`config.mk`:
```
export PLATFORM = ihp-sg13g2
export DESIGN_NAME = arduino_shift_rx
export DESIGN_NICKNAME = d
export VERILOG_FILES = /design/src/rtl/arduino_shift_rx_pkg.sv /design/src/rtl/arduino_shift_rx_sync_edge_detect.sv /design/src/rtl/arduino_shift_rx.sv
export SDC_FILE = /design/constraint.sdc
export NUM_CORES = 1
export LEC_CHECK = 0
export BUFFER_PORTS_ARGS = -buffer_cell sg13g2_buf_1
export CAP_MARGIN = 30
export CORE_AREA = 20 20 83 86
export DETAILED_ROUTE_END_ITERATION = 16
export DIE_AREA = 0 0 103 106
export GPL_TIMING_DRIVEN = 0
export RECOVER_POWER = 25
export SYNTH_ARGS = -nofsm -noshare
export SYNTH_HDL_FRONTEND = slang
export SYNTH_HIERARCHICAL = 1
export SYNTH_SLANG_ARGS = --single-unit
```
`constraint.sdc`:
```
create_clock -name clk -period 1 [get_ports clk]
set_clock_uncertainty 0.2 [all_clocks]
set_input_delay 0.1 -clock clk [delete_from_list [all_inputs] [get_ports clk]]
set_output_delay 0.1 -clock clk [all_outputs]
set_load 0.02 [all_outputs]
```
`src/rtl/arduino_shift_rx_pkg.sv`:
```
// Shared constants, counter-width helper and receiver state type for arduino_shift_rx.
package arduino_shift_rx_pkg;

  localparam int DEFAULT_WIDTH       = 3;
  localparam int DEFAULT_SYNC_STAGES = 2;

  typedef enum logic [1:0] {
    IDLE  = 2'd0,
    SHIFT = 2'd1,
    FULL  = 2'd2,
    OVER  = 2'd3
  } rx_state_t;

  // Bit counter must hold 0..WIDTH+1 so an over-long frame stays distinguishable.
  function automatic int cnt_width(input int width);
    return $clog2(width + 2);
  endfunction

endpackage

```
`src/rtl/arduino_shift_rx_sync_edge_detect.sv`:
```
// Multi-flop synchroniser for one asynchronous pin, plus a history flop that flags rising edges.
module sync_edge_detect #(
  parameter int STAGES = arduino_shift_rx_pkg::DEFAULT_SYNC_STAGES
) (
  input  logic clk,
  input  logic rst,
  input  logic din,
  output logic level,
  output logic rise
);

  logic [STAGES-1:0] sync_q;
  logic [STAGES-1:0] sync_d;
  logic              hist_q;
  logic              hist_d;

  always_comb begin
    sync_d = {sync_q[STAGES-2:0], din};
    hist_d = sync_q[STAGES-1];
  end

  always_ff @(posedge clk or posedge rst) begin
    if (rst) begin
      sync_q <= '0;
      hist_q <= 1'b0;
    end else begin
      sync_q <= sync_d;
      hist_q <= hist_d;
    end
  end

  assign level = sync_q[STAGES-1];
  assign rise  = sync_q[STAGES-1] & ~hist_q;

endmodule

```
`src/rtl/arduino_shift_rx.sv`:
```
// Serial-to-parallel receiver for a 3-wire (clock/data/latch) shift link from an Arduino.
// Optional frame checking is enabled by defining ARDUINO_SHIFT_RX_FRAME_CHECK_EN.
module arduino_shift_rx
  import arduino_shift_rx_pkg::*;
#(
  parameter int WIDTH       = DEFAULT_WIDTH,
  parameter int SYNC_STAGES = DEFAULT_SYNC_STAGES
) (
  input  logic             clk,
  input  logic             rst,
  input  logic             ser_clk,
  input  logic             ser_data,
  input  logic             ser_latch,
  output logic [WIDTH-1:0] par_out,
  output logic             par_valid,
  output logic             frame_err
);

  localparam int CW = cnt_width(WIDTH);
  localparam int WW = $clog2(SYNC_STAGES + 2);

  logic clk_lvl, clk_rise_raw;
  logic data_lvl, data_rise_raw;
  logic latch_lvl, latch_rise_raw;

  sync_edge_detect #(.STAGES(SYNC_STAGES)) u_sync_clk (
    .clk   (clk),
    .rst   (rst),
    .din   (ser_clk),
    .level (clk_lvl),
    .rise  (clk_rise_raw)
  );

  sync_edge_detect #(.STAGES(SYNC_STAGES)) u_sync_data (
    .clk   (clk),
    .rst   (rst),
    .din   (ser_data),
    .level (data_lvl),
    .rise  (data_rise_raw)
  );

  sync_edge_detect #(.STAGES(SYNC_STAGES)) u_sync_latch (
    .clk   (clk),
    .rst   (rst),
    .din   (ser_latch),
    .level (latch_lvl),
    .rise  (latch_rise_raw)
  );

  logic unused_ok;
  assign unused_ok = &{1'b0, clk_lvl, data_rise_raw, latch_lvl};

  // Warm-up: history flops settle on the pin levels before any edge is honoured.
  logic [WW-1:0] warm_q, warm_d;
  logic          warm_done;

  assign warm_done = (warm_q == WW'(SYNC_STAGES + 1));

  always_comb begin
    warm_d = warm_q;
    if (!warm_done) warm_d = warm_q + WW'(1);
  end

  logic sclk_rise, latch_rise;
  assign sclk_rise  = clk_rise_raw & warm_done;
  assign latch_rise = latch_rise_raw & warm_done;

  rx_state_t        state_q, state_d;
  logic [CW-1:0]    cnt_q, cnt_d;
  logic [WIDTH-1:0] shift_q, shift_d;
  logic [WIDTH-1:0] par_q, par_d;
  logic             valid_q, valid_d;
`ifdef ARDUINO_SHIFT_RX_FRAME_CHECK_EN
  logic             ferr_q, ferr_d;
`endif

  always_comb begin
    state_d = state_q;
    cnt_d   = cnt_q;
    shift_d = shift_q;
    par_d   = par_q;
    valid_d = 1'b0;
`ifdef ARDUINO_SHIFT_RX_FRAME_CHECK_EN
    ferr_d  = 1'b0;
`endif

    if (sclk_rise) begin
      shift_d = {shift_q[WIDTH-2:0], data_lvl};
      if (cnt_q != CW'(WIDTH + 1)) cnt_d = cnt_q + CW'(1);
    end

    case (state_q)
      IDLE:  if (sclk_rise) state_d = (cnt_d == CW'(WIDTH)) ? FULL : SHIFT;
      SHIFT: if (sclk_rise && cnt_d == CW'(WIDTH)) state_d = FULL;
      FULL:  if (sclk_rise) state_d = OVER;
      OVER:  state_d = OVER;
      default: state_d = IDLE;
    endcase

    // A latch coinciding with a shift sees the post-shift word and state.
    if (latch_rise) begin
`ifdef ARDUINO_SHIFT_RX_FRAME_CHECK_EN
      if (state_d == FULL) begin
        par_d   = shift_d;
        valid_d = 1'b1;
      end else begin
        ferr_d  = 1'b1;
      end
`else
      par_d   = shift_d;
      valid_d = 1'b1;
`endif
      state_d = IDLE;
      cnt_d   = '0;
    end
  end

  always_ff @(posedge clk or posedge rst) begin
    if (rst) begin
      warm_q  <= '0;
      state_q <= IDLE;
      cnt_q   <= '0;
      shift_q <= '0;
      par_q   <= '0;
      valid_q <= 1'b0;
`ifdef ARDUINO_SHIFT_RX_FRAME_CHECK_EN
      ferr_q  <= 1'b0;
`endif
    end else begin
      warm_q  <= warm_d;
      state_q <= state_d;
      cnt_q   <= cnt_d;
      shift_q <= shift_d;
      par_q   <= par_d;
      valid_q <= valid_d;
`ifdef ARDUINO_SHIFT_RX_FRAME_CHECK_EN
      ferr_q  <= ferr_d;
`endif
    end
  end

  assign par_out   = par_q;
  assign par_valid = valid_q;
`ifdef ARDUINO_SHIFT_RX_FRAME_CHECK_EN
  assign frame_err = ferr_q;
`else
  assign frame_err = 1'b0;
`endif

endmodule

```
==> results of run 1 <==
[state kept, by name, summed over array words and instances, names as in the netlist]
signal and flops:
u_sync_latch/sync_q 2, shift_q 3, u_sync_data/sync_q 2, par_out 3
u_sync_latch/hist_q 1, warm_q 2, u_sync_clk/hist_q 1, u_sync_clk/sync_q 2
par_valid 1
[where the power goes]
part / internal, mW / switching (mW)
Sequential: 0.996 / 0.0263
Clock: 0.108 / 0.145
Combinational: 0.0861 / 0.0636
Total: 1.19 / 0.235
[layout by cell type, fill, tap and decap left out]
| cell type | instances |
|---|---|
| nor2b_2 | 2 |
| buf_2 | 5 |
| buf_1 | 13 |
| buf_4 | 2 |
| dlygate4sd3_1 | 6 |
| nand2b_1 | 1 |
| or2_2 | 1 |
| inv_1 | 8 |
| dfrbpq_1 | 17 |
| nand3_1 | 2 |
| tielo | 1 |
| mux2_1 | 9 |
[critical path: cells and delay by family (launching register included)]
kind | cells | cell delay [ns]
mux | 2 | 0.26
flops | 1 | 0.19
simple gates | 1 | 0.14
buf+inv | 1 | 0.10
[final timing paths]
check / to / cells past startpoint
setup / recovery: par_out[1] / 4
max in group asynchronous: u_sync_clk/hist_q / 3
hold reg to reg: u_sync_clk/sync_q[1] / 0
min in group asynchronous: shift_q[0] / 3
setup reg to reg: par_out[1] / 4
hold / removal: u_sync_clk/sync_q[1] / 0
[routing by layer]
layer | GRT usage [%] | vias to the layer above | share of wire, %
Metal1 | - | 190 | -
Metal2 | 4.46 | 148 | 47
Metal3 | 3.92 | 2 | 52
Metal4 | 0 | 0 | 0.82
Metal5 | 0 | - | 0
[area by class of cell]
type                            count  area, µm²
Sequential cell                    17        833
Inverter                            5       27.2
Clock inverter                      3       16.3
Buffer                              1       7.26
Fill cell                         238       2400
Clock buffer                        5       45.4
Timing Repair Buffer               20        214
Tie cell                            1       7.26
Multi-Input combinational cell     15        227
[what timing repair did]
action / in CTS / in global routing
hold buffers: 6 / 0
setup buffers: 1 / 4
gates resized for setup: 0 / 0
endpoints found under the hold margin: 8 / 0
endpoints found under the setup margin: 3 / 6
pin swaps: 1 / 0
==> impl_metrics.yaml, run 1 <==
min_path:
  holdCritPathClass: "reg2reg"
  min_from: "u_sync_clk/sync_q[0]"
setup_path:
  cp-start-kind: "register"
  startpoint: "u_sync_clk/sync_q[1]"
  crit_path_end_kind: "register"
  crit_type: "reg2reg"
  cp_max_fo: 4
  cp_cell_sequence: "nor2b_2 > buf_1 > mux2_1 > mux2_1"
  crit-reg2reg-launch: "u_sync_clk/sync_q[1]"
  critPathRequiredTime_ns: 0.87
  r2r_slack_ns: 0.006
  slowest_delay_ns: 0.19
  cp_slowest_cell: "dfrbpq_1"
  critPathArrivalTime_ns: 0.87
  crit_top_cell: "mux2_1"
run:
  maxCapViolations: 0
pwr:
  power_density_nw_per_um2: 1030
  finalPower_mw: 1.43
  vdd_drop_max_mv: 2.72
  p_leak_nw: 158
route:
  vias_per_cell: 5.07
  wl_per_cell_um: 20.0
  ant_nets: 0
  drt-metal2-wl_um: 628
  drt-initial-drc-count: 5
  routed_wl_um: 1340
  dr.pass1.iters: 4
  wl_metal4_um: 11
  vias: 340
  metal3_length_um: 700
  drc_errors: 0
cells_and_area:
  fin_cells: 67
  utilization_pct: 36.5
  areaGrowthSynthToFinish_pct: 25.0
  n_antenna_cell: 0
  finish.instance_area_um2: 1380
  layout.nets: 71
  drive_gt1_share_pct: 14.9
place:
  dpl.cell_count: 48
  place_area_um2: 1170
  gp_congestion: 0.488
  place.port_buffers: 8
  dpl.hpwl_um: 928
  pre_cts_slack_ns: -0.0296
clock_network:
  cts_buffer_depth: 2
  numCtsBuffers: 5
  cts_tree: "built"
  clock_tree.root_cell: "buf_2"
  worstSkewPairLatency_ns: 0.18
  clkTransAtPathRegs_ns: 0.05
  cts.sinks: 17
  htreeDepth: 2
sta:
  slew_violations: 0
  fin_ws_ns: 0.00559
  setup_viol: 0
  drv_fanout: 0
  finalCritPeriodShare_pct: 99.4
  max_freq_mhz: 1010
  rsz0062_at_grt: "true"
  worstMarginPinSlew_ns: 0.227
  fin_crit_ns: 0.994
  timing_hold_violations_final: 1
  hold-worst-slack_ns: -0.00112
  relSlewSlack_pct: 90.9
  setup_tns_ns: 0
floorplanning:
  pin_count: 10
  die_h_um: 106
  nWellTaps: 0
  initial_core_util_pct: 29.2
  core_um2: 3770
  rows: 16
  die-area_um2: 10900
  die_x_um: 103
global_route:
  grt_pass1_vias: 356
  antenna_found_initial: 0
  grt_overflow_total: 0
  track_usage_pct: 2.08
  grt_max_degree: 9
  grt_pass1_wl_um: 2260
yosys:
  syn_area_um2: 1100
  syn_avg_cell_area_um2: 28.2
  synthCells: 39
  ys_warn_count: 6
  synth_fp_nets: 44
run_status:
  violations: "negative hold slack"
  status: "finished, violations left"
No activity file was read; power rests on OpenSTA's default activity.
==> run 2, diff against run 1 <==
--- a/config.mk
+++ b/config.mk
@@ -7,2 +7,3 @@
 export LEC_CHECK = 0
+export ABC_AREA = 1
 export BUFFER_PORTS_ARGS = -buffer_cell sg13g2_buf_1
--- a/constraint.sdc
+++ b/constraint.sdc
@@ -4,2 +4,2 @@
 set_output_delay 0.1 -clock clk [all_outputs]
-set_load 0.02 [all_outputs]
+set_load 0.005 [all_outputs]
==> run 2 against run 1 <==
The flow now finishes without violations. Cell count increased by 21%. Via count increased by 10%. Sequential power decreased by 5%. Critical path depth increased by 3. Area after synthesis increased by 3.3%. Register-to-register slack improved by 0.05 ns. Sequential cell count unchanged. Worst setup slack improved by 0.053 ns. Global-route usage about the same. First-iteration DRC count increased to 4.0 times the previous value. Largest power group unchanged.
==> impl_metrics.yaml, run 2 <==
global_route:
  grt_pass1_wl_um: 2310
  track_usage_pct: 2.12
  grt_max_degree: 9
  antenna_found_initial: 0
  grt_overflow_total: 0
  grt_pass1_vias: 424
place:
  place_area_um2: 1200
  place.port_buffers: 8
  gp_congestion: 0.510
  dpl.hpwl_um: 1020
  pre_cts_slack_ns: 0.0766
  dpl.cell_count: 65
yosys:
  synthCells: 56
  ys_warn_count: 6
  syn_area_um2: 1140
  synth_fp_nets: 61
  syn_avg_cell_area_um2: 20.3
cells_and_area:
  layout.nets: 85
  utilization_pct: 36.7
  finish.instance_area_um2: 1390
  layout_commonest_cell: "dfrbpq_1"
  areaGrowthSynthToFinish_pct: 21.8
  fin_cells: 81
  final_cell_mix: "dfrbpq_1, nand2_1, inv_1, buf_1, dlygate4sd3_1"
  drive_gt1_share_pct: 16.0
  n_antenna_cell: 0
setup_path:
  crit-reg2reg-launch: "u_sync_clk/sync_q[1]"
  cp-start-kind: "register"
  r2r_end: "par_out[0]"
  cp_max_fo: 3
  r2r_slack_ns: 0.06
  reg2regPathDepth: 7
  critPathRequiredTime_ns: 0.87
  critPathArrivalTime_ns: 0.81
  crit_path_end_kind: "register"
  crit_type: "reg2reg"
  startpoint: "u_sync_clk/sync_q[1]"
sta:
  drv_fanout: 0
  max_freq_mhz: 1060
  finalCritPeriodShare_pct: 94.2
  slew_violations: 0
  fin_ws_ns: 0.0584
  worstMarginPinSlew_ns: 0.225
  rsz0062_at_grt: "true"
  timing_hold_violations_final: 0
  relSlewSlack_pct: 91.0
  fin_crit_ns: 0.942
  setup_viol: 0
route:
  vias: 374
  routed_wl_um: 1410
  dr.pass1.iters: 3
  vias_per_cell: 4.62
  drc_errors: 0
  drt-initial-drc-count: 20
  wl_per_cell_um: 17.4
  ant_nets: 0
pwr:
  power_density_nw_per_um2: 947
  p_leak_nw: 155
  vdd_drop_max_mv: 5.48
clock_network:
  cts_tree: "built"
  cts.sinks: 17
  numCtsBuffers: 5
  clkTransAtPathRegs_ns: 0.05
  clock_tree.root_cell: "buf_2"
  cts_buffer_depth: 2
  htreeDepth: 2
  post_cts_resized: 0
  worstSkewPairLatency_ns: 0.18
run_status:
  status: "complete, no violations"
floorplanning:
  die_x_um: 103
  pin_count: 10
  initial_core_util_pct: 30.1
  rows: 16
  nWellTaps: 0
  die_h_um: 106
  die-area_um2: 10900
  core_um2: 3770
min_path:
  holdCritPathClass: "in2async"
run:
  maxCapViolations: 0
[run 2: through the flow]
stage | TNS [ns] | hold slack (ns) | power, mW
after floorplan | 0 | -0.0678 | 1.02
after global routing | -0.0653 | -0.00172 | 1.36
final | 0 | 0.00567 | 1.31
after detailed placement | 0 | -0.0158 | 1.05
after CTS | 0 | 0.00719 | 1.32
after global placement | 0 | -0.0145 | 1.05
[run 2: worst max-delay path by stage]
stage	endpoint	depth (start not counted)
floorplan	par_out[0]	6
CTS	par_out[1]	6
detailed placement	par_out[1]	6
global placement	par_out[0]	6
global route	par_out[0]	6
finish	par_out[0]	7
[run 2: timing repair]
action                     CTS  global route
setup buffers                0             1
hold endpoints to repair     7             3
setup endpoints to repair    0             3
hold buffers                 6             1
[run 2: where the power goes]
group	internal [mW]	switching, mW	total [mW]
Sequential	0.952	0.0119	0.964
Combinational	0.0489	0.0423	0.0913
Clock	0.108	0.149	0.258
[run 2: per-layer routing]
layer	GRT usage (%)	wire, µm	vias up
Metal1	-	-	223
Metal2	4.69	716	149
Metal3	3.88	686	2
Metal4	0	5	0
Metal5	0	0	-
[run 2: area by class of cell]
type | count | area [µm²]
clock buffers | 5 | 45.4
repair buffers | 17 | 187
tie cells | 1 | 7.26
clock inverters | 3 | 16.3
multi-input cells | 26 | 225
plain buffers | 1 | 7.26
fillers | 246 | 2390
inverters | 11 | 65.3
flip-flops and latches | 17 | 833
[run 2: worst max-delay path, stage by stage, from the launching register on]
cell and delay (ns):
dfrbpq_1 0.20, inv_2 0.03, nor2_2 0.05, buf_1 0.07, nor2b_2 0.12, nand2b_1 0.08
nand3_1 0.04, nand2_1 0.04
==> run 3, diff against run 2 <==
ABC_CLOCK_PERIOD_IN_PS = 1100   (was default)
clock period = 1.1 ns   (was 1 ns; I/O delays follow)
==> run 3 against run 2 <==
Die area unchanged. Power decreased by 9.3%. Critical path depth is 3 lower. Critical endpoint is now shift_q[0].
==> impl_metrics.yaml, run 3 (synthesis results as in run 2) <==
run_status:
  status: "complete, no violations"
route:
  drt-initial-drc-count: 17
  vias: 372
  ant_nets: 0
  dr.pass1.iters: 2
  wl_per_cell_um: 18.3
  routed_wl_um: 1430
  drc_errors: 0
  vias_per_cell: 4.77
clock_network:
  clock_tree.root_cell: "buf_2"
  cts.sinks: 17
  numCtsBuffers: 5
  worstSkewPairLatency_ns: 0.19
  cts_buffer_depth: 2
  cts_setup_buffers: 0
  clkTransAtPathRegs_ns: 0.06
  cts_tree: "built"
  htreeDepth: 2
pwr:
  p_leak_nw: 157
  vdd_drop_max_mv: 4.58
  power_frac_clock_pct: 19.8
  power_density_nw_per_um2: 883
  internal_power_mw: 1.00
  finalPower_mw: 1.19
  switching_share_pct: 15.6
  net-switching-power_mw: 0.186
  p_comb_share_pct: 6.7
  power.share.sequential_pct: 73.6
min_path:
  min_from: "u_sync_clk/sync_q[0]"
  holdCritPathClass: "reg2reg"
cells_and_area:
  areaGrowthSynthToFinish_pct: 18.5
  layout_commonest_cell: "dfrbpq_1"
  n_antenna_cell: 0
  finish.instance_area_um2: 1350
  layout.nets: 82
  fillers: 247
  final_cell_mix: "dfrbpq_1, nand2_1, inv_1"
  drive_gt1_share_pct: 17.9
setup_path:
  cp_max_fo: 8
  crit-reg2reg-launch: "u_sync_clk/sync_q[1]"
  path_delay_family: "buffers and inverters"
  cp_slowest_cell: "dlygate4sd3_1"
  critPathArrivalTime_ns: 0.80
  crit_type: "in2async"
  slowest_delay_ns: 0.36
  startpoint: "rst"
  cp_cell_sequence: "dlygate4sd3_1 > buf_1 > inv_1 > buf_2"
  cp-start-kind: "input port"
  critPathRequiredTime_ns: 0.93
  crit_path_end_kind: "async pin"
  critPathBufInv: 4
sta:
  worstMarginPinSlew_ns: 0.138
  rsz0062_at_grt: "false"
  setup_tns_ns: 0
  finalCritPeriodShare_pct: 88.0
  drv_fanout: 0
  max_freq_mhz: 1030
  setup_viol: 0
  hold-worst-slack_ns: 0.00626
  slew_violations: 0
  relSlewSlack_pct: 94.5
  fin_ws_ns: 0.131
  fin_crit_ns: 0.969
  timing_hold_violations_final: 0
global_route:
  grt_max_degree: 9
  grt_pass1_vias: 418
  track_usage_pct: 2.10
  grt_overflow_total: 0
  antenna_found_initial: 0
  grt_pass1_wl_um: 2280
place:
  place.port_buffers: 8
  pre_cts_slack_ns: 0.177
  gp_congestion: 0.510
  place_area_um2: 1200
  dpl.hpwl_um: 1020
floorplanning:
  die-area_um2: 10900
  core_um2: 3770
  die_h_um: 106
  die_x_um: 103
  pin_count: 10
  nWellTaps: 0
  initial_core_util_pct: 30.1
  rows: 16
run:
  maxCapViolations: 0
run 3: cell types whose count changed in the layout (fill, tap and decap cells not counted), sizes merged:
cell         delta
dlygate4sd3     -2
buf             -1
run 3: final cells by class:
type	count	area, µm²	share of cell area [%]
plain buffers	1	7.26	0.538
clock buffers	5	45.4	3.36
clock inverters	3	16.3	1.21
inverters	11	65.3	4.85
multi-input cells	26	225	16.7
flip-flops and latches	17	833	61.8
tie cells	1	7.26	0.538
repair buffers	14	149	11.0
run 3: metrics by stage:
stage	instances	util (%)
after CTS	78	35.7
after global placement	64	31.7
final	78	35.7
after detailed placement	65	31.9
after floorplan	56	-
after global routing	78	35.7
run 3: worst register-to-register path, delay by kind of cell (launching register included):
family	cells	stage delay, ns
simple gates	5	0.41
flops	1	0.20
buf+inv	1	0.03
run 3: per-layer routing:
| metal | track usage (%) | vias up | routed length, µm |
|---|---|---|---|
| Metal3 | 3.85 | 0 | 691 |
| Metal2 | 4.64 | 156 | 733 |
| Metal5 | 0 | - | 0 |
| Metal1 | - | 216 | - |
| Metal4 | 0 | 0 | 0 |
run 3: final timing paths:
check	end	slack, ns	cells after the start
hold / removal	u_sync_clk/sync_q[1]	0.006	0
setup / recovery	shift_q[0]	0.13	4
max in group clk	par_out[1]	0.15	6
min in group asynchronous	u_sync_data/sync_q[0]	0.36	3
hold reg to reg	u_sync_clk/sync_q[1]	0.006	0
setup reg to reg	par_out[1]	0.15	6
run 3: timing repair:
item	CTS	global route
hold buffers	5	0
resized for setup	0	1
endpoints found under the hold margin	7	0
setup endpoints to repair	0	8
run 3: power groups by stage:
stage	clock, mW	combinational, mW	sequential (mW)
floorplan	0	0.0440	0.886
global placement	0	0.0679	0.886
detailed placement	0	0.0692	0.888
CTS	0.244	0.0804	0.877
global route	0.270	0.0893	0.878
finish	0.235	0.0792	0.876
